The PDK used here is ASAP7 with modified .lib files: the timing, capacitance and power values were changed, while the .lef, .gds and wire RC files are unchanged. All results below are for the modified .lib, and differ from what the original PDK gives.

File: src/rtl/bcd_to_binary_seq_pkg.sv
`default_nettype none
// ============================================================================
//  Module      : bcd_to_binary_seq_pkg
//  Description : Shared constants, FSM state type and helper function for
//                the sequential BCD-to-binary converter.
//  Revision    : 1.0 - initial release
// ============================================================================
package bcd_to_binary_seq_pkg;

  localparam int          BCD_DIGIT_W     = 4;
  localparam logic [3:0]  BCD_CORR_THRESH = 4'd8;
  localparam logic [3:0]  BCD_CORR_VAL    = 4'd3;
  localparam logic [3:0]  BCD_MAX_DIGIT   = 4'd9;

  typedef enum logic [1:0] {
    IDLE  = 2'd0,
    SHIFT = 2'd1,
    DONE  = 2'd2
  } state_t;

  // Ceiling log2, usable in constant expressions (clog2(1) = 0).
  function automatic int clog2(input int value);
    int r;
    int v;
    r = 0;
    v = 1;
    while (v < value) begin
      v = v * 2;
      r = r + 1;
    end
    return r;
  endfunction

endpackage
`default_nettype wire

File: src/rtl/bcd_to_binary_seq_resta3.sv
`default_nettype none
// ============================================================================
//  Module      : bcd_resta3
//  Description : Combinational BCD digit corrector for reverse double-dabble:
//                a digit at or above 8 after a right shift is reduced by 3.
//  Revision    : 1.0 - initial release
// ============================================================================
module bcd_resta3
  import bcd_to_binary_seq_pkg::*;
(
  input  logic [BCD_DIGIT_W-1:0] digit_i,
  output logic [BCD_DIGIT_W-1:0] digit_o
);

  // Digit >= 8 never underflows when 3 is subtracted.
  assign digit_o = (digit_i >= BCD_CORR_THRESH) ? (digit_i - BCD_CORR_VAL) : digit_i;

endmodule
`default_nettype wire

File: src/rtl/bcd_to_binary_seq.sv
`default_nettype none
// ============================================================================
//  Module      : bcd_to_binary_seq
//  Description : Sequential BCD-to-binary converter (reverse double-dabble).
//                One right shift plus per-digit correction per clock, BIN_W
//                shifts per conversion, valid/ready input and one-cycle
//                out_valid pulse. Invalid digits force a zero result with
//                bcd_err set, after the full latency.
//  Revision    : 1.0 - initial release
// ============================================================================
module bcd_to_binary_seq
  import bcd_to_binary_seq_pkg::*;
#(
  parameter int N_DIGITS = 2,
  parameter int BIN_W    = 7
) (
  input  logic                         clk,
  input  logic                         reset_n,
  input  logic                         in_valid,
  output logic                         in_ready,
  input  logic [BCD_DIGIT_W*N_DIGITS-1:0] bcd_in,
  output logic                         out_valid,
  output logic [BIN_W-1:0]             bin_out,
  output logic                         bcd_err
);

  localparam int BCD_W = BCD_DIGIT_W * N_DIGITS;
  localparam int SR_W  = BCD_W + BIN_W;
  // At least one bit so BIN_W = 1 still has a legal counter.
  localparam int CNT_W = (clog2(BIN_W) < 1) ? 1 : clog2(BIN_W);
  localparam logic [CNT_W-1:0] CNT_LAST = CNT_W'(BIN_W - 1);

  if (BIN_W < clog2(10 ** N_DIGITS)) begin : g_bad_bin_w
    $error("bcd_to_binary_seq: BIN_W too small for N_DIGITS");
  end

  state_t            state_q, state_d;
  logic [SR_W-1:0]   sreg_q, sreg_d;
  logic [SR_W-1:0]   shifted;
  logic [SR_W-1:0]   corrected;
  logic [CNT_W-1:0]  cnt_q, cnt_d;
  logic              err_q, err_d;
  logic [BIN_W-1:0]  bin_q, bin_d;
  logic              bcd_err_q, bcd_err_d;
  logic              err_in;

  // Shift first, then correct every BCD field in parallel (no digit ripple).
  assign shifted = sreg_q >> 1;
  assign corrected[BIN_W-1:0] = shifted[BIN_W-1:0];

  for (genvar gi = 0; gi < N_DIGITS; gi++) begin : g_digit
    bcd_resta3 u_resta3 (
      .digit_i (shifted  [BIN_W + gi*BCD_DIGIT_W +: BCD_DIGIT_W]),
      .digit_o (corrected[BIN_W + gi*BCD_DIGIT_W +: BCD_DIGIT_W])
    );
  end

  // Flag any input digit above 9.
  always_comb begin
    err_in = 1'b0;
    for (int i = 0; i < N_DIGITS; i++) begin
      if (bcd_in[i*BCD_DIGIT_W +: BCD_DIGIT_W] > BCD_MAX_DIGIT) begin
        err_in = 1'b1;
      end
    end
  end

  // State register.
  always_ff @(posedge clk or negedge reset_n) begin
    if (!reset_n) begin
      state_q <= IDLE;
    end else begin
      state_q <= state_d;
    end
  end

  // Next-state logic: exact compare on the last count keeps the exit precise.
  always_comb begin
    state_d = state_q;
    case (state_q)
      IDLE:    if (in_valid) state_d = SHIFT;
      SHIFT:   if (cnt_q == CNT_LAST) state_d = DONE;
      DONE:    state_d = IDLE;
      default: state_d = IDLE;
    endcase
  end

  // Output decode from the registered state.
  always_comb begin
    in_ready  = 1'b0;
    out_valid = 1'b0;
    case (state_q)
      IDLE:    in_ready  = 1'b1;
      DONE:    out_valid = 1'b1;
      default: ;
    endcase
  end

  // Datapath next values: load on accept, shift/correct, capture on last shift.
  always_comb begin
    sreg_d    = sreg_q;
    cnt_d     = cnt_q;
    err_d     = err_q;
    bin_d     = bin_q;
    bcd_err_d = bcd_err_q;
    case (state_q)
      IDLE: begin
        if (in_valid) begin
          sreg_d = {bcd_in, {BIN_W{1'b0}}};
          err_d  = err_in;
          cnt_d  = '0;
        end
      end
      SHIFT: begin
        sreg_d = corrected;
        if (cnt_q == CNT_LAST) begin
          cnt_d     = '0;
          bin_d     = err_q ? '0 : corrected[BIN_W-1:0];
          bcd_err_d = err_q;
        end else begin
          cnt_d = cnt_q + CNT_W'(1);
        end
      end
      default: ;
    endcase
  end

  // Datapath registers.
  always_ff @(posedge clk or negedge reset_n) begin
    if (!reset_n) begin
      sreg_q    <= '0;
      cnt_q     <= '0;
      err_q     <= 1'b0;
      bin_q     <= '0;
      bcd_err_q <= 1'b0;
    end else begin
      sreg_q    <= sreg_d;
      cnt_q     <= cnt_d;
      err_q     <= err_d;
      bin_q     <= bin_d;
      bcd_err_q <= bcd_err_d;
    end
  end

  assign bin_out = bin_q;
  assign bcd_err = bcd_err_q;

endmodule
`default_nettype wire
File: config.mk
export PLATFORM = asap7
export DESIGN_NAME = bcd_to_binary_seq
export DESIGN_NICKNAME = d
export VERILOG_FILES = /design/src/rtl/bcd_to_binary_seq_pkg.sv /design/src/rtl/bcd_to_binary_seq_resta3.sv /design/src/rtl/bcd_to_binary_seq.sv
export SDC_FILE = /design/constraint.sdc
export NUM_CORES = 1
export LEC_CHECK = 0
export BUFFER_PORTS_ARGS = -buffer_cell BUFx4_ASAP7_75t_R
export CORE_MARGIN = 1
export CORE_UTILIZATION = 57
export CORNER = TC
export CTS_CLUSTER_SIZE = 8
export DETAILED_ROUTE_END_ITERATION = 7
export HOLD_SLACK_MARGIN = 6.0
export PLACE_DENSITY = 0.8
export SETUP_SLACK_MARGIN = 40.0
export SYNTH_ARGS = -nofsm -noshare
export SYNTH_HDL_FRONTEND = slang
export SYNTH_HIERARCHICAL = 1
export SYNTH_MINIMUM_KEEP_SIZE = 0
export SYNTH_SLANG_ARGS = --single-unit
export TC_NLDM_LIB_FILES = /design/modified/asap7sc7p5t_AO_RVT_TT_nldm_211120.lib /design/modified/asap7sc7p5t_INVBUF_RVT_TT_nldm_220122.lib /design/modified/asap7sc7p5t_OA_RVT_TT_nldm_211120.lib /design/modified/asap7sc7p5t_SIMPLE_RVT_TT_nldm_211120.lib /design/modified/asap7sc7p5t_SEQ_RVT_TT_nldm_220123.lib
File: constraint.sdc
# times in ps, capacitances in fF
create_clock -name clk -period 290 [get_ports clk]
set_input_delay 0 -clock clk [delete_from_list [all_inputs] [get_ports clk]]
set_output_delay 0 -clock clk [all_outputs]
set_load 10 [all_outputs]
File: asap7_excerpts/config.mk
# From asap7/config.mk (excerpt)
# The design's config.mk overrides what is set with ?=.
export DONT_USE_CELLS          = *x1p*_ASAP7* *xp*_ASAP7*
export DONT_USE_CELLS          += SDF* ICG*
export PLACE_DENSITY ?= 0.60
export MIN_ROUTING_LAYER       ?= M2
export MIN_CLK_ROUTING_LAYER   ?= M4
export MAX_ROUTING_LAYER       ?= M7
File: asap7_excerpts/tech.lef
# From asap7/lef/asap7_tech_1x_201209.lef (excerpt)
LAYER M2
  TYPE ROUTING ;
  DIRECTION HORIZONTAL ;
  WIDTH 0.018 ;
  PITCH 0.045 0.036 ;
END M2
LAYER M3
  TYPE ROUTING ;
  DIRECTION VERTICAL ;
  PITCH 0.036 ;
  WIDTH 0.018 ;
END M3
LAYER M4
  TYPE ROUTING ;
  DIRECTION HORIZONTAL ;
  PITCH 0.048 ;
  WIDTH 0.024 ;
END M4
LAYER M5
  TYPE ROUTING ;
  DIRECTION VERTICAL ;
  PITCH 0.048 ;
  WIDTH 0.024 ;
END M5
LAYER M6
  TYPE ROUTING ;
  DIRECTION HORIZONTAL ;
  PITCH 0.064 ;
  WIDTH 0.032 ;
END M6
LAYER M7
  TYPE ROUTING ;
  DIRECTION VERTICAL ;
  PITCH 0.064 ;
  WIDTH 0.032 ;
  TYPE ROUTING ;
  DIRECTION VERTICAL ;
END M7
# From asap7/lef/asap7sc7p5t_28_R_1x_220121a.lef (excerpt)
SITE asap7sc7p5t
  CLASS CORE ;
  SIZE 0.054 BY 0.270 ;
END asap7sc7p5t
File: asap7_excerpts/setRC.tcl
# From asap7/setRC.tcl (excerpt)
# Resistance in kohm and capacitance in fF, per um of wire. Final timing uses extracted values instead.
set_layer_rc -layer M2 -resistance 4.62311E-02 -capacitance 1.84542E-01
set_layer_rc -layer M3 -resistance 3.63251E-02 -capacitance 1.53955E-01
set_layer_rc -layer M4 -resistance 2.03083E-02 -capacitance 1.89434E-01
set_layer_rc -layer M5 -resistance 1.93005E-02 -capacitance 1.71593E-01
set_layer_rc -layer M6 -resistance 1.18619E-02 -capacitance 1.76146E-01
set_layer_rc -layer M7 -resistance 1.25311E-02 -capacitance 1.47030E-01
set_wire_rc -signal -resistance 3.23151E-02 -capacitance 1.73323E-01
set_wire_rc -clock -resistance 5.13971E-02 -capacitance 1.44549E-01
File: asap7_excerpts/modified/cells.lib
/* Modified .lib (not the original ASAP7 values) */
/* An excerpt, not the whole library; the values are the modified ones that the flow read. It holds,
   for a selection of cell families, the type with the most total area after synthesis of run 1.
   Some cells of the worst setup path after synthesis of run 1 are included. Delay tables are given
   for some arcs of that path, cut to the rows and columns near its slews and loads. Of an arc's
   conditions, only those that set its delay on the path are kept. The other tables are samples, cut
   to their first index points. All files have the units and conditions of the first. Everything
   else is left out. */
/* /design/modified/asap7sc7p5t_AO_RVT_TT_nldm_211120.lib (modified) */
library (asap7sc7p5t_AO_RVT_TT_nldm_211120) {
  delay_model : table_lookup;
  capacitive_load_unit (1,ff);
  leakage_power_unit : "1pW";
  time_unit : "1ps";
  voltage_unit : "1V";
  nom_voltage : 0.7;
  lu_table_template (delay_template_7x7_x1) {
    variable_1 : input_net_transition;
    variable_2 : total_output_net_capacitance;
  }
  cell (AO21x1_ASAP7_75t_R) {
    area : 0.08748;
    leakage_power () {
      value : 151.666;
    }
    pin (Y) {
      direction : output;
      function : "(A1 * A2) + (B)";
      max_capacitance : 46.08;
      timing () {
        related_pin : "A2";
        timing_sense : positive_unate;
        timing_type : combinational;
        cell_fall (delay_template_7x7_x1) {
          index_1 ("10, 20, 40");
          index_2 ("0.72, 1.44");
          values ( \
            "30.8878, 35.4783", \
            "35.4747, 40.0526", \
            "42.9797, 47.7541" \
          );
        }
      }
    }
    pin (A1) {
      direction : input;
      capacitance : 0.594947;
    }
    pin (A2) {
      direction : input;
      capacitance : 0.609921;
    }
    pin (B) {
      direction : input;
      capacitance : 0.610689;
    }
  }
  cell (AO21x2_ASAP7_75t_R) {
    area : 0.10206;
    pin (Y) {
      direction : output;
      function : "(A1 * A2) + (B)";
      max_capacitance : 92.16;
      timing () {
        related_pin : "B";
        timing_sense : positive_unate;
        timing_type : combinational;
        when : "(!A1 * A2)";
        cell_fall (delay_template_7x7_x1) {
          index_1 ("10, 20");
          index_2 ("1.44, 2.88");
          values ( \
            "40.4768, 45.7708", \
            "44.3679, 49.6984" \
          );
        }
      }
    }
    pin (A1) {
      direction : input;
      capacitance : 0.595283;
    }
    pin (A2) {
      direction : input;
      capacitance : 0.611826;
    }
    pin (B) {
      direction : input;
      capacitance : 0.612517;
    }
  }
  cell (AO22x2_ASAP7_75t_R) {
    area : 0.1458;
    pin (Y) {
      direction : output;
      function : "(A1 * A2) + (B1 * B2)";
      max_capacitance : 92.16;
      timing () {
        related_pin : "B1";
        timing_sense : positive_unate;
        timing_type : combinational;
        when : "(!A1 * A2 * B2)";
        cell_fall (delay_template_7x7_x1) {
          index_1 ("10, 20");
          index_2 ("1.44, 2.88, 5.76");
          values ( \
            "41.9842, 47.3059, 56.0714", \
            "46.4632, 51.8066, 60.636" \
          );
        }
      }
    }
    pin (A1) {
      direction : input;
      capacitance : 0.545908;
    }
    pin (A2) {
      direction : input;
      capacitance : 0.597785;
    }
    pin (B1) {
      direction : input;
      capacitance : 0.584337;
    }
    pin (B2) {
      direction : input;
      capacitance : 0.625833;
    }
  }
}
/* /design/modified/asap7sc7p5t_INVBUF_RVT_TT_nldm_220122.lib (modified) */
library (asap7sc7p5t_INVBUF_RVT_TT_nldm_211120) {
  lu_table_template (delay_template_7x7_x1) {
    variable_1 : input_net_transition;
    variable_2 : total_output_net_capacitance;
  }
  cell (BUFx6f_ASAP7_75t_R) {
    area : 0.1458;
    leakage_power () {
      value : 454.292;
    }
    pin (Y) {
      direction : output;
      function : "A";
      max_capacitance : 184.32;
      timing () {
        related_pin : "A";
        timing_sense : positive_unate;
        timing_type : combinational;
        cell_rise (delay_template_7x7_x1) {
          index_1 ("5, 10");
          index_2 ("2.88, 5.76, 11.52");
          values ( \
            "15.2765, 17.7948, 22.2174", \
            "17.0767, 19.5899, 24.0188" \
          );
        }
      }
    }
    pin (A) {
      direction : input;
      capacitance : 1.2149;
    }
  }
  cell (INVx1_ASAP7_75t_R) {
    area : 0.04374;
    leakage_power () {
      value : 73.6687;
    }
    pin (Y) {
      direction : output;
      function : "!A";
      max_capacitance : 46.08;
      timing () {
        related_pin : "A";
        timing_sense : negative_unate;
        timing_type : combinational;
        cell_rise (delay_template_7x7_x1) {
          index_1 ("10, 20");
          index_2 ("2.88, 5.76");
          values ( \
            "22.5068, 37.3594", \
            "27.514, 42.1948" \
          );
        }
      }
    }
    pin (A) {
      direction : input;
      capacitance : 0.719116;
    }
  }
}
/* /design/modified/asap7sc7p5t_OA_RVT_TT_nldm_211120.lib (modified) */
library (asap7sc7p5t_OA_RVT_TT_nldm_211120) {
  lu_table_template (delay_template_7x7_x1) {
    variable_1 : input_net_transition;
    variable_2 : total_output_net_capacitance;
  }
  power_lut_template (power_template_7x7_x1) {
    variable_1 : input_transition_time;
    variable_2 : total_output_net_capacitance;
  }
  cell (OAI22x1_ASAP7_75t_R) {
    area : 0.1458;
    leakage_power () {
      value : 288.548;
    }
    pin (Y) {
      direction : output;
      function : "(!A1 * !A2) + (!B1 * !B2)";
      max_capacitance : 46.08;
      timing () {
        related_pin : "A1";
        timing_sense : negative_unate;
        timing_type : combinational;
        cell_rise (delay_template_7x7_x1) {
          index_1 ("5, 10, 20");
          index_2 ("0.72, 1.44");
          values ( \
            "9.29169, 11.9516", \
            "10.4126, 13.0805", \
            "12.4673, 15.3789" \
          );
        }
      }
      internal_power () {
        related_pin : "B2";
        when : "(!A1 * A2 * !B1)";
        rise_power (power_template_7x7_x1) {
          index_1 ("5, 10");
          index_2 ("0.72, 1.44, 2.88");
          values ( \
            "0.214413, 0.214881, 0.215751", \
            "0.211019, 0.2111, 0.21344" \
          );
        }
      }
    }
    pin (A1) {
      direction : input;
      capacitance : 1.04886;
    }
    pin (A2) {
      direction : input;
      capacitance : 1.18404;
    }
    pin (B1) {
      direction : input;
      capacitance : 0.959173;
    }
    pin (B2) {
      direction : input;
      capacitance : 1.09935;
    }
  }
}
/* /design/modified/asap7sc7p5t_SIMPLE_RVT_TT_nldm_211120.lib (modified) */
library (asap7sc7p5t_SIMPLE_RVT_TT_nldm_211120) {
  lu_table_template (delay_template_7x7_x1) {
    variable_1 : input_net_transition;
    variable_2 : total_output_net_capacitance;
  }
  power_lut_template (power_template_7x7_x1) {
    variable_1 : input_transition_time;
    variable_2 : total_output_net_capacitance;
  }
  cell (AND3x1_ASAP7_75t_R) {
    area : 0.08748;
    leakage_power () {
      value : 146.102;
    }
    pin (Y) {
      direction : output;
      function : "(A * B * C)";
      max_capacitance : 46.08;
      timing () {
        related_pin : "A";
        timing_sense : positive_unate;
        timing_type : combinational;
        cell_rise (delay_template_7x7_x1) {
          index_1 ("5, 10, 20");
          index_2 ("0.72, 1.44, 2.88");
          values ( \
            "20.1509, 23.6308, 29.5819", \
            "21.3431, 24.8664, 30.7492", \
            "23.9799, 27.4019, 33.3426" \
          );
        }
      }
      internal_power () {
        related_pin : "C";
        rise_power (power_template_7x7_x1) {
          index_1 ("5, 10, 20");
          index_2 ("0.72, 1.44, 2.88");
          values ( \
            "0.0653819, 0.0682339, 0.0712994", \
            "0.0632318, 0.0659532, 0.069037", \
            "0.0600622, 0.0625312, 0.0640631" \
          );
        }
      }
    }
    pin (A) {
      direction : input;
      capacitance : 0.607448;
    }
    pin (B) {
      direction : input;
      capacitance : 0.569605;
    }
    pin (C) {
      direction : input;
      capacitance : 0.568859;
    }
  }
  cell (NAND2x1_ASAP7_75t_R) {
    area : 0.08748;
    leakage_power () {
      value : 111.307;
    }
    pin (Y) {
      direction : output;
      function : "(!A) + (!B)";
      max_capacitance : 46.08;
      timing () {
        related_pin : "A";
        timing_sense : negative_unate;
        timing_type : combinational;
        cell_rise (delay_template_7x7_x1) {
          index_1 ("5, 10");
          index_2 ("0.72, 1.44, 2.88");
          values ( \
            "14.6317, 18.8112, 26.9631", \
            "17.0504, 21.3671, 29.4918" \
          );
        }
      }
    }
    pin (A) {
      direction : input;
      capacitance : 1.43577;
    }
    pin (B) {
      direction : input;
      capacitance : 1.43598;
    }
  }
  cell (NOR2x1_ASAP7_75t_R) {
    area : 0.08748;
    leakage_power () {
      value : 181.359;
    }
    pin (Y) {
      direction : output;
      function : "(!A * !B)";
      max_capacitance : 46.08;
      timing () {
        related_pin : "A";
        timing_sense : negative_unate;
        timing_type : combinational;
        cell_rise (delay_template_7x7_x1) {
          index_1 ("5, 10, 20");
          index_2 ("0.72, 1.44");
          values ( \
            "14.6239, 19.0447", \
            "16.9931, 21.4488", \
            "20.7547, 25.7128" \
          );
        }
      }
    }
    pin (A) {
      direction : input;
      capacitance : 1.00136;
    }
    pin (B) {
      direction : input;
      capacitance : 1.01718;
    }
  }
  cell (OR5x1_ASAP7_75t_R) {
    area : 0.11664;
    leakage_power () {
      value : 113.697;
    }
    pin (Y) {
      direction : output;
      function : "(A) + (B) + (C) + (D) + (E)";
      max_capacitance : 46.08;
      timing () {
        related_pin : "A";
        timing_sense : positive_unate;
        timing_type : combinational;
        cell_rise (delay_template_7x7_x1) {
          index_1 ("5, 10, 20");
          index_2 ("0.72, 1.44, 2.88");
          values ( \
            "14.3909, 17.2069, 22.3785", \
            "15.8974, 18.6911, 23.8475", \
            "18.7768, 21.5496, 26.6871" \
          );
        }
      }
    }
    pin (A) {
      direction : input;
      capacitance : 0.521828;
    }
    pin (B) {
      direction : input;
      capacitance : 0.474364;
    }
    pin (C) {
      direction : input;
      capacitance : 0.472686;
    }
    pin (D) {
      direction : input;
      capacitance : 0.473322;
    }
    pin (E) {
      direction : input;
      capacitance : 0.511003;
    }
  }
  cell (TIEHIx1_ASAP7_75t_R) {
    area : 0.04374;
    leakage_power () {
      value : 1.34155;
    }
    pin (H) {
      direction : output;
      function : "1";
    }
  }
  cell (XNOR2x1_ASAP7_75t_R) {
    area : 0.17496;
    leakage_power () {
      value : 432.167;
    }
    pin (Y) {
      direction : output;
      function : "(A * B) + (!A * !B)";
      max_capacitance : 46.08;
      timing () {
        related_pin : "B";
        timing_sense : positive_unate;
        timing_type : combinational;
        when : "A";
        cell_fall (delay_template_7x7_x1) {
          index_1 ("20, 40, 80");
          index_2 ("0.72, 1.44");
          values ( \
            "22.2421, 24.6182", \
            "27.9259, 30.3458", \
            "35.7812, 38.2851" \
          );
        }
      }
    }
    pin (A) {
      direction : input;
      capacitance : 1.83867;
    }
    pin (B) {
      direction : input;
      capacitance : 1.83478;
    }
  }
}
/* /design/modified/asap7sc7p5t_SEQ_RVT_TT_nldm_220123.lib (modified) */
library (asap7sc7p5t_SEQ_RVT_TT_nldm_220123) {
  lu_table_template (delay_template_7x7) {
    variable_1 : input_net_transition;
    variable_2 : total_output_net_capacitance;
  }
  power_lut_template (passive_power_template_7x1) {
    variable_1 : input_transition_time;
  }
  cell (DFFASRHQNx1_ASAP7_75t_R) {
    area : 0.37908;
    leakage_power () {
      value : 415.519;
    }
    pin (QN) {
      direction : output;
      function : "IQN";
      max_capacitance : 46.08;
      timing () {
        related_pin : "CLK";
        timing_sense : non_unate;
        timing_type : rising_edge;
        cell_fall (delay_template_7x7) {
          index_1 ("5, 10");
          index_2 ("0.72, 1.44, 2.88");
          values ( \
            "44.4689, 49.413, 57.1337", \
            "45.9236, 50.8792, 58.6036" \
          );
        }
      }
    }
    pin (CLK) {
      direction : input;
      capacitance : 0.611027;
      internal_power () {
        when : "(!D * !RESETN * !SETN * !QN)";
        rise_power (passive_power_template_7x1) {
          index_1 ("5, 10");
          values ( \
            "0.240313, 0.237697" \
          );
        }
      }
    }
    pin (D) {
      direction : input;
      capacitance : 0.741416;
    }
    pin (RESETN) {
      direction : input;
      capacitance : 0.976523;
    }
    pin (SETN) {
      direction : input;
      capacitance : 1.42487;
    }
    ff (IQN,IQNN) {
      clear : "!SETN";
      clocked_on : "CLK";
      next_state : "!D";
      preset : "!RESETN";
    }
  }
}
(results with the modified .lib)
# Use of the excerpt's cells after synthesis of run 1
# synth_cell_usage
cell_type	n	area_um2
DFFASRHQNx1	28	10.614
OAI22x1	12	1.750
AND3x1	13	1.137
AO21x1	12	1.050
AO22x2	7	1.021
INVx1	21	0.919
BUFx6f	3	0.437
XNOR2x1	2	0.350
NAND2x1	3	0.262
AO21x2	2	0.204
NOR2x1	2	0.175
OR5x1	1	0.117
TIEHIx1	1	0.044
other types (15)	34	3.455
total	141	21.535

# Cell delays on the worst setup path before layout of run 1
# OpenSTA, ideal clock, no wires.
# synth_path_start
path_kind	register -> register
launch_clock_arrival_ps	0.0
# synth_path_arcs
cell_type	arc	edge_in_out	input_slew_ps	output_load_fF	arc_delay_ps
DFFASRHQNx1	CLK->QN	rise->fall	0.0	0.72	43.0
INVx1	A->Y	fall->rise	18.0	5.04	37.5
INVx2	A->Y	rise->fall	60.9	0.61	14.8
AO21x2	B->Y	fall->fall	17.4	1.83	44.8
XNOR2x1	B->Y	fall->fall	20.1	0.61	21.9
AO21x1	A2->Y	fall->fall	12.7	0.58	31.2
AO22x2	B1->Y	fall->fall	13.7	0.74	41.1
# synth_capture
arrival_time_ps	234.3
t_required_ps	282.9
path_slack_ps	48.6

(results with the modified .lib)
==> flow_metrics.py, run 1 <==
metrics = {
    "synthesis": {
        "post-synth-top-area-cell": "DFFASRHQNx1",
        "synthesis.area_um2": 21.5,
        "yosysSeqAreaShare_pct": 49.3,
        "synthTopCellsByCount": "DFFASRHQNx1 (28), INVx1 (21), AND3x1 (13)",
        "yosysTopAreaCellShare_pct": 49.3,
        "synth.distinct_cells": 28,
        "async_flop_share_pct": 100,
        "synth.avg_cell_area_um2": 0.153,
        "ys.flop_type": "DFFASRHQNx1",
        "ys_seq_elements": 28,
        "synthCells": 141,
        "yosysWarnings": 34,
        "synthTopCellsByArea": "DFFASRHQNx1 (49%), OAI22x1 (8.1%), AND3x1 (5.3%)",
        "synth.most_common_cell": "DFFASRHQNx1",
    },
    "power": {
        "p_leak_nw": 24.6,
        "p_per_area_nw_per_um2": 22800,
        "peakVddDrop_mv": 6.70,
    },
    "timing": {
        "drv_slew": 0,
        "whs_ps": 5.92,
        "fmax_mhz": 4120,
        "tightest_slew_ps": 158,
        "finalHoldViolations": 0,
        "finalCritPeriodShare_pct": 83.6,
        "setup_tns_ps": 0,
        "fin_crit_ps": 243,
        "setup_viol": 0,
        "rsz0062_at_grt": "no",
        "skew_ps": 7.10,
        "slew_headroom_pct": 50.7,
    },
    "cells_and_area": {
        "fin_util_pct": 73.6,
        "drive_gt1_share_pct": 33.3,
        "fin_cells": 239,
        "antennaDiodeCount": 0,
        "fin_area_um2": 26.7,
        "nets": 207,
        "syn2layout_area_growth_pct": 23.8,
        "fillers": 176,
    },
    "critical_path": {
        "critical_path_class": "flip-flop to flip-flop",
        "worstReg2RegStart": "sreg_q[8]",
        "crit_fanout": 5,
        "reg2reg_slack_ps": 47,
        "worstPathRequired_ps": 339,
        "start_kind": "flip-flop",
        "r2r_end": "sreg_q[9]",
        "end_kind": "flip-flop",
        "arrival_ps": 291,
        "reg2reg_depth": 5,
    },
    "drt": {
        "routed_wl_um": 350,
        "post_drt_wl_per_cell_um": 1.46,
        "num_vias": 1484,
        "drc": 0,
        "postRouteAntennaNets": 0,
        "drtIter0Drc": 41,
        "viasPerCell": 6.21,
        "dr.pass1.iters": 2,
    },
    "die": {
        "dieArea_um2": 66.4,
        "core_area_um2": 36.2,
        "initial_utilization_pct": 59.4,
        "fp.dieH_um": 8.15,
        "dieWidth_um": 8.15,
        "io_pins": 21,
        "row_count": 22,
    },
    "outcome": {
        "status": "completed",
    },
    "placement": {
        "place_congestion": 0.479,
        "dp_cells": 231,
        "dpl.hpwl_um": 256,
        "dpl_cell_area_um2": 25.7,
        "portBuffers": 20,
    },
    "job": {
        "cap_violations": 0,
    },
    "global_route": {
        "grt_start_max_net_pins": 29,
        "groute.usage.overall_pct": 7.06,
        "grt_pass1_wl_um": 612,
        "overflow": 0,
        "first_global_vias": 1392,
    },
    "clock_tree": {
        "cts-htree-levels": 1,
        "clk_pin_slew_ps": 61,
        "insertion_delay_ps": 60,
        "cts_tree": "done",
        "cts-buffers-inserted": 3,
        "clock-root-buffer": "BUFx2",
        "clock_path_buffers": 2,
        "numClockSinks": 28,
    },
    "hold_path": {
        "hold_class": "input pin to async pin",
    },
}
logic make-up (layout without fill, tap and decap cells):
logic type / count (synthesis) / after routing / synth area share [%]
AND/OR/NAND/NOR: 27 / 27 / 11.6
AO/OA/AOI/OAI: 45 / 45 / 24.8
XOR/XNOR: 6 / 6 / 4.60
buffers and inverters: 33 / 57 / 9.34
other: 2 / 32 / 0.406
flip-flops: 28 / 28 / 49.3
sequential cells by signal (all words and copies together) (netlist names):
register  flops
sreg_q       14
err_q         1
state_q       2
bcd_err       1
cnt_q         3
bin_out       7
repair_timing:
| action | 4_1_cts | 5_1_grt |
|---|---|---|
| hold endpoints to repair | 36 | 0 |
| setup buffers | 0 | 0 |
| hold buffers | 4 | 0 |
| endpoints found under the setup margin | 1 | 7 |
| pin swaps | 0 | 0 |
| gates resized for setup | 1 | 1 |
cell type report:
cell class	count	area, um^2	share of cell area [%]
multi-input combinational	78	8.84	33.1
tap	44	1.28	4.81
clock buffer	4	0.656	2.46
timing repair buffer	28	2.68	10.1
sequential	28	10.6	39.8
tie	32	1.40	5.25
inverter	25	1.20	4.48
power by group:
group	internal, mW	leakage, nW	switching [mW]	total (mW)
Combinational	0.111	16.8	0.213	0.324
Clock	0.0266	1.02	0.0426	0.0691
Sequential	0.166	6.81	0.0479	0.214
routing by layer:
metal / wire length [um] / global-route usage (%)
M2: 130 / 16.2
M3: 180 / 14.3
M4: 24 / 1.49
M5: 14 / 2.66
M6: 0 / 0
M7: 0 / 0
cells in the final DEF, fill, tap and decap left out, types with 2 or more instances in the layout:
master and n:
AO22x2 7, INVx1 20, DFFASRHQNx1 28, INVx3 2, XOR2x2 2, AND3x1 13
BUFx4 20, AO21x1 11, NOR2x1 2, AND2x2 4, BUFx3 4, AO21x2 3
NAND2x1 3, XNOR2x2 2, INVx2 3, TIELOx1 4, BUFx2 7, OA21x2 8
XNOR2x1 2, OAI22x1 12, TIEHIx1 28, OAI21x1 3
through the flow:
step / worst slack (ps) / power [mW]
after floorplan: 48.6 / 0.493
after global placement: 47.1 / 0.532
after detailed placement: 39.9 / 0.539
after CTS: 45.9 / 0.608
after global routing: 41.0 / 0.630
final: 47.5 / 0.607
worst max path at each step:
stage,from,end,slack [ps],depth (start not counted)
floorplan,sreg_q[11],sreg_q[9],49,6
finish,sreg_q[8],sreg_q[9],47,5
global placement,sreg_q[11],sreg_q[9],47,6
CTS,state_q[1],sreg_q[11],46,3
detailed placement,sreg_q[11],sreg_q[9],40,6
global route,sreg_q[8],sreg_q[9],41,5
worst max-delay path: stages (launching register included):
cell and delay (ps):
DFFASRHQNx1 57, INVx1 36, AO21x2 48, XNOR2x1 23, AO21x1 32, AO22x2 34
No activity file was read; power rests on OpenSTA's default activity.
==> inputs of run 2 (changes only) <==
--- a/config.mk
+++ b/config.mk
@@ -5,14 +5,15 @@
 export SDC_FILE = /design/constraint.sdc
 export NUM_CORES = 1
 export LEC_CHECK = 0
+export ABC_AREA = 1
 export BUFFER_PORTS_ARGS = -buffer_cell BUFx4_ASAP7_75t_R
 export CORE_MARGIN = 1
-export CORE_UTILIZATION = 57
+export CORE_UTILIZATION = 58
 export CORNER = TC
 export CTS_CLUSTER_SIZE = 8
 export DETAILED_ROUTE_END_ITERATION = 7
 export HOLD_SLACK_MARGIN = 6.0
-export PLACE_DENSITY = 0.8
+export PLACE_DENSITY = 0.81
 export SETUP_SLACK_MARGIN = 40.0
 export SYNTH_ARGS = -nofsm -noshare
 export SYNTH_HDL_FRONTEND = slang
==> constraint.sdc (replaced) <==
# times in ps, capacitances in fF
create_clock -name clk -period 250 [get_ports clk]
set_input_delay 0 -clock clk [delete_from_list [all_inputs] [get_ports clk]]
set_output_delay 0 -clock clk [all_outputs]
set_load 10 [all_outputs]
(results with the modified .lib)
==> run 2 against run 1 <==
Compared with the run above: die area rose by 8.7%; non-clock buffer count rose by 24; power rose by 38%; combinational power rose by 62%; hold slack improved by 2.3 ps; critical path depth did not move; fmax rose by 16%; routed wire length rose by 22%; synthesized cell count rose by 28%.
==> flow_metrics.py, run 2 <==
metrics = {
    "cells_and_area": {
        "final_cell_mix": "OAI21x1 (46), INVx1 (28), DFFASRHQNx1 (28), TIEHIx1 (28), BUFx2 (25)",
        "layout_commonest_cell": "OAI21x1",
        "antennaDiodeCount": 0,
        "drive_gt1_share_pct": 37.6,
        "nets": 270,
        "top_register": "sreg_q",
        "fin_area_um2": 31.8,
        "fillers": 187,
        "regArea_um2": 10.6,
        "multiInputGateArea_um2": 11.3,
        "largest_reg_flops": 14,
        "fin_cells": 304,
        "syn2layout_area_growth_pct": 30.2,
    },
    "synthesis": {
        "ys_seq_elements": 28,
        "synth_simple_gate_area_share_pct": 15.1,
        "synthesis.area_um2": 24.5,
        "post-synth-top-area-cell": "DFFASRHQNx1",
        "synth.distinct_cells": 22,
        "synthTopCellsByCount": "OAI21x1 (46), INVx1 (32), DFFASRHQNx1 (28)",
        "yosysWarnings": 34,
        "synthCells": 180,
        "synth_compound_area_share_pct": 27.1,
        "synth.avg_cell_area_um2": 0.136,
        "synth_comb_area_leader": "compound AO/OA/AOI/OAI gates",
        "async_flop_share_pct": 100,
        "synth-xor-area-share_pct": 3.28,
        "synthTopCellsByArea": "DFFASRHQNx1 (43%), OAI21x1 (22%), OR3x1 (6.4%)",
        "synth_fa_ha_area_share_pct": 0,
        "yosysTopAreaCellShare_pct": 43.4,
        "ys.flop_type": "DFFASRHQNx1",
        "yosysSeqAreaShare_pct": 43.4,
        "synth.most_common_cell": "OAI21x1",
    },
    "timing": {
        "finalCritPeriodShare_pct": 83.5,
        "whs_ps": 8.17,
        "setup_tns_ps": 0,
        "setup_viol": 0,
        "tightest_slew_ps": 162,
        "skew_ps": 7.10,
        "drv_slew": 0,
        "fmax_mhz": 4790,
        "finalHoldViolations": 0,
        "slew_headroom_pct": 49.4,
        "rsz0062_at_grt": "yes",
        "fin_crit_ps": 209,
    },
    "power": {
        "p_per_area_nw_per_um2": 26300,
        "clkPwrFrac_pct": 7.7,
        "p_leak_nw": 32.9,
        "seqPwrFrac_pct": 29.5,
        "internal_power_mw": 0.375,
        "pwr-share-comb_pct": 62.8,
        "switchingPower_mw": 0.464,
        "peakVddDrop_mv": 11.2,
        "power_mw": 0.839,
        "swShare_pct": 55.3,
    },
    "critical_path": {
        "start_kind": "flip-flop",
        "reg2reg_slack_ps": 41,
        "cp_slowest_stage_delay_ps": 69,
        "path_common_cell": "BUFx6f",
        "end_kind": "flip-flop",
        "worstPathRequired_ps": 292,
        "cp_cell_sequence": "BUFx6f, NAND2x2, BUFx6f, NOR2x1, OAI21x1",
        "crit_fanout": 16,
        "critical_path_class": "flip-flop to flip-flop",
        "crit_slowest_cell": "DFFASRHQNx1",
        "arrival_ps": 251,
    },
    "drt": {
        "drc": 0,
        "viasPerCell": 5.65,
        "drtIter0Drc": 16,
        "wl_m3_um": 238,
        "post_drt_wl_per_cell_um": 1.40,
        "wl_m4_um": 28,
        "postRouteAntennaNets": 0,
        "num_vias": 1717,
        "highest_layer": "M5",
        "dr.pass1.iters": 4,
        "wirelength_m2_um": 148,
        "routed_wl_um": 426,
    },
    "die": {
        "row_count": 23,
        "dieArea_um2": 72.1,
        "dieWidth_um": 8.49,
        "fp.dieH_um": 8.49,
        "core_area_um2": 39.9,
        "initial_utilization_pct": 61.3,
        "io_pins": 21,
    },
    "outcome": {
        "status": "completed",
    },
    "clock_tree": {
        "cts-buffers-inserted": 3,
        "cts_tree": "done",
        "clock-root-buffer": "BUFx2",
        "clock_path_buffers": 2,
        "cts-htree-levels": 1,
        "clk_pin_slew_ps": 59,
        "numClockSinks": 28,
        "insertion_delay_ps": 59,
    },
    "placement": {
        "dp_cells": 273,
        "portBuffers": 20,
        "dpl.hpwl_um": 315,
        "place_congestion": 0.483,
        "dpl_cell_area_um2": 28.9,
    },
    "global_route": {
        "first_global_vias": 1691,
        "grt_start_max_net_pins": 29,
        "groute.usage.overall_pct": 8.04,
        "grt_pass1_wl_um": 725,
        "overflow": 0,
    },
    "job": {
        "cap_violations": 0,
    },
    "hold_path": {
        "hold_class": "input pin to async pin",
    },
}
[run 2: power by group through the flow]
stage / clock [mW] / combinational, mW / sequential (mW)
6_report: 0.0647 / 0.526 / 0.247
3_3_place_gp: 0 / 0.490 / 0.250
4_1_cts: 0.0656 / 0.524 / 0.246
2_1_floorplan: 0 / 0.447 / 0.244
3_5_place_dp: 0 / 0.500 / 0.252
5_1_grt: 0.0688 / 0.551 / 0.251
[run 2: worst paths after layout]
check,from,endpoint,cells after the start
max in group asynchronous,reset_n,sreg_q[10],3
hold / removal,reset_n,bin_out[0],3
min in group clk,bcd_in[3],err_q,6
hold reg to reg,sreg_q[5],sreg_q[5],1
setup reg to reg,state_q[1],sreg_q[12],5
setup / recovery,state_q[1],sreg_q[12],5
[run 2: area by class of cell]
cell class	count	share of cell area, %
sequential	28	33.3
multi-input combinational	103	35.5
clock buffer	4	1.33
timing repair buffer	52	15.0
tap	46	4.21
inverter	40	6.32
tie	31	4.26
[run 2: worst max-delay path, delay by kind of cell, from the launching register on]
kind / cells / cell delay [ps]
AO/OA/AOI/OAI: 1 / 15
AND/OR/NAND/NOR: 2 / 47
buffers and inverters: 2 / 58
flip-flops: 1 / 69
[run 2: through the flow]
step | util, % | setup slack [ps]
2_1_floorplan | - | 44.5
3_3_place_gp | 72.3 | 34.2
3_5_place_dp | 72.3 | 27.8
4_1_cts | 79.1 | 32.2
5_1_grt | 79.8 | 32.5
6_report | 79.8 | 41.2
[run 2: routing by layer]
layer  vias to the layer above  track usage, %
M1                         695               -
M2                         963            15.8
M3                          48            18.4
M4                          11            2.62
M5                           0            2.06
M6                           0               0
M7                           -               0
[run 2: logic make-up (layout without fill, tap and decap cells)]
family,after synthesis,in the layout
xor+xnor,5,5
buf+inv,47,96
other cells,2,31
simple gates,40,40
flops,28,28
compound gates,58,58
[run 2: timing repair]
item | in CTS | in global routing
endpoints found under the hold margin | 37 | 0
setup endpoints to repair | 16 | 15
setup buffers | 3 | 2
gates resized for setup | 11 | 4
hold buffers | 22 | 0
==> inputs of run 3 (changes only) <==
--- a/config.mk
+++ b/config.mk
@@ -5,15 +5,15 @@
 export SDC_FILE = /design/constraint.sdc
 export NUM_CORES = 1
 export LEC_CHECK = 0
-export ABC_AREA = 1
+export ABC_AREA = 0
 export BUFFER_PORTS_ARGS = -buffer_cell BUFx4_ASAP7_75t_R
 export CORE_MARGIN = 1
-export CORE_UTILIZATION = 58
+export CORE_UTILIZATION = 57
 export CORNER = TC
 export CTS_CLUSTER_SIZE = 8
 export DETAILED_ROUTE_END_ITERATION = 7
 export HOLD_SLACK_MARGIN = 6.0
-export PLACE_DENSITY = 0.81
+export PLACE_DENSITY = 0.8
 export SETUP_SLACK_MARGIN = 40.0
 export SYNTH_ARGS = -nofsm -noshare
 export SYNTH_HDL_FRONTEND = slang
==> constraint.sdc (replaced) <==
# times in ps, capacitances in fF
create_clock -name clk -period 195 [get_ports clk]
set_input_delay 0 -clock clk [delete_from_list [all_inputs] [get_ports clk]]
set_output_delay 0 -clock clk [all_outputs]
set_load 10 [all_outputs]
(results with the modified .lib)
==> run 3 against run 2 <==
Compared with the run above: largest power group unchanged; sequential share of layout area decreased by 0.54 points; count of clock-buffer cells in the layout unchanged; combinational power increased by 28%; first-iteration DRC count increased to 3.4 times the previous value; the run now ends with setup timing unresolved; via count increased by 2.1%; power increased by 31%.
==> flow_metrics.py, run 3 (synthesis results as in run 1) <==
metrics = {
    "clock_tree": {
        "numClockSinks": 28,
        "clock-root-buffer": "BUFx2",
        "cts-buffers-inserted": 3,
        "insertion_delay_ps": 61,
        "cts-htree-levels": 1,
        "clk_pin_slew_ps": 63,
        "clock_path_buffers": 2,
        "cts_tree": "done",
    },
    "outcome": {
        "violations": "setup timing",
        "status": "complete, but fails checks",
    },
    "timing": {
        "setup_viol": 27,
        "slew_headroom_pct": 49.5,
        "whs_ps": 11.6,
        "skew_ps": 7.19,
        "fmax_mhz": 4300,
        "tightest_slew_ps": 162,
        "fin_crit_ps": 233,
        "finalCritPeriodShare_pct": 119,
        "fin_ws_ps": -37.6,
        "rsz0062_at_grt": "yes",
        "finalHoldViolations": 0,
        "drv_slew": 0,
    },
    "critical_path": {
        "critPathTopFamily": "compound AO/OA/AOI/OAI gates",
        "end_kind": "flip-flop",
        "arrival_ps": 297,
        "path_common_cell": "INVx2",
        "crit_slowest_cell": "DFFASRHQNx1",
        "worstPathRequired_ps": 260,
        "cp_cell_sequence": "INVx2, INVx2, AO21x2, XNOR2x1, AO21x1, AO22x2",
        "start_kind": "flip-flop",
        "crit_buf_inv": 2,
        "crit_fanout": 3,
        "critical_path_class": "flip-flop to flip-flop",
        "cp_slowest_stage_delay_ps": 64,
    },
    "hold_path": {
        "hold_class": "input pin to flip-flop",
    },
    "drt": {
        "postRouteAntennaNets": 0,
        "wl_m3_um": 291,
        "dr.pass1.iters": 3,
        "wirelength_m2_um": 164,
        "post_drt_wl_per_cell_um": 1.80,
        "drc": 0,
        "viasPerCell": 6.19,
        "routed_wl_um": 510,
        "drtIter0Drc": 55,
        "wl_m4_um": 37,
        "num_vias": 1753,
    },
    "global_route": {
        "grt_start_max_net_pins": 29,
        "groute.usage.overall_pct": 8.43,
        "overflow": 0,
        "grt_pass1_wl_um": 717,
        "first_global_vias": 1614,
    },
    "placement": {
        "portBuffers": 20,
        "dpl_cell_area_um2": 27.5,
        "dp_slack_ps": -39.0,
        "place_congestion": 0.487,
        "dpl.hpwl_um": 280,
    },
    "cells_and_area": {
        "largest_reg_flops": 14,
        "layout_commonest_cell": "BUFx3",
        "top_register": "sreg_q",
        "nets": 251,
        "drive_gt1_share_pct": 51.5,
        "syn2layout_area_growth_pct": 50.2,
        "fin_area_um2": 32.4,
        "final_cell_mix": "BUFx3 (35), DFFASRHQNx1 (28), TIEHIx1 (28)",
        "antennaDiodeCount": 0,
    },
    "power": {
        "p_leak_nw": 37.0,
        "peakVddDrop_mv": 11.3,
        "power_mw": 1.10,
        "p_per_area_nw_per_um2": 33900,
    },
    "die": {
        "dieWidth_um": 8.15,
        "fp.dieH_um": 8.15,
        "dieArea_um2": 66.4,
        "row_count": 22,
        "initial_utilization_pct": 59.4,
        "io_pins": 21,
        "core_area_um2": 36.2,
    },
    "job": {
        "cap_violations": 0,
    },
}
==> run 3: cell types whose count changed in the layout (fill, tap and decap cells not counted), sizes merged, moves of 12 or more <==
cell   change
AO21      +14
OAI21     -43
BUF       +20
AND3      +12
INV       -15
OAI22     +12
OR3       -17
==> run 3: worst register-to-register path: stages, from the launching register on <==
cell	delay (ps)
DFFASRHQNx1	64
INVx2	22
INVx2	11
AO21x2	43
XNOR2x1	23
AO21x1	33
AO22x2	42
==> run 3: cell type report <==
class,instances,area (um^2)
clock buffers,4,0.656
fillers,109,3.89
inverters,25,1.40
multi-input cells,78,9.11
flip-flops and latches,28,10.6
well taps,44,1.28
tie cells,32,1.40
repair buffers,72,7.89
==> run 3: power breakdown <==
part           internal, mW  switching, mW
Sequential            0.247         0.0693
Combinational         0.272          0.402
Clock                0.0395         0.0652
==> run 3: metrics by stage <==
step / util [%] / TNS [ps] / instances
detailed placement: 75.9 / -406 / 248
global route: 89.3 / -569 / 283
finish: 89.3 / -457 / 283
global placement: 75.9 / -353 / 248
CTS: 85.8 / -448 / 273
floorplan: - / -154 / 171
==> run 3: what timing repair did <==
item / 4_1_cts / 5_1_grt
endpoints found under the hold margin: 29 / 1
setup buffers: 16 / 8
cloned: 1 / 1
pin swaps: 10 / 6
setup endpoints to repair: 38 / 38
resized for setup: 42 / 15
hold buffers: 4 / 1
==> run 3: layer usage <==
metal | up-vias | part of all wire (%) | GRT usage (%)
M7 | - | 0 | 0
M5 | 0 | 3.3 | 2.86
M4 | 22 | 7.3 | 1.24
M3 | 121 | 57 | 19.0
M6 | 0 | 0 | 0
M1 | 636 | - | -
M2 | 974 | 32 | 17.7
==> run 3: path summary, 6_finish.rpt <==
kind                            startpoint  cells after the start          to  slack, ps
worst max register to register  sreg_q[11]                      6   sreg_q[9]        -38
worst max-delay path            sreg_q[11]                      6   sreg_q[9]        -38
worst min register to register   sreg_q[7]                      1  bin_out[6]         48
worst min-delay path             bcd_in[6]                      4       err_q         12
max in group asynchronous          reset_n                      4  sreg_q[12]        137
min in group asynchronous          reset_n                      4  sreg_q[11]         21
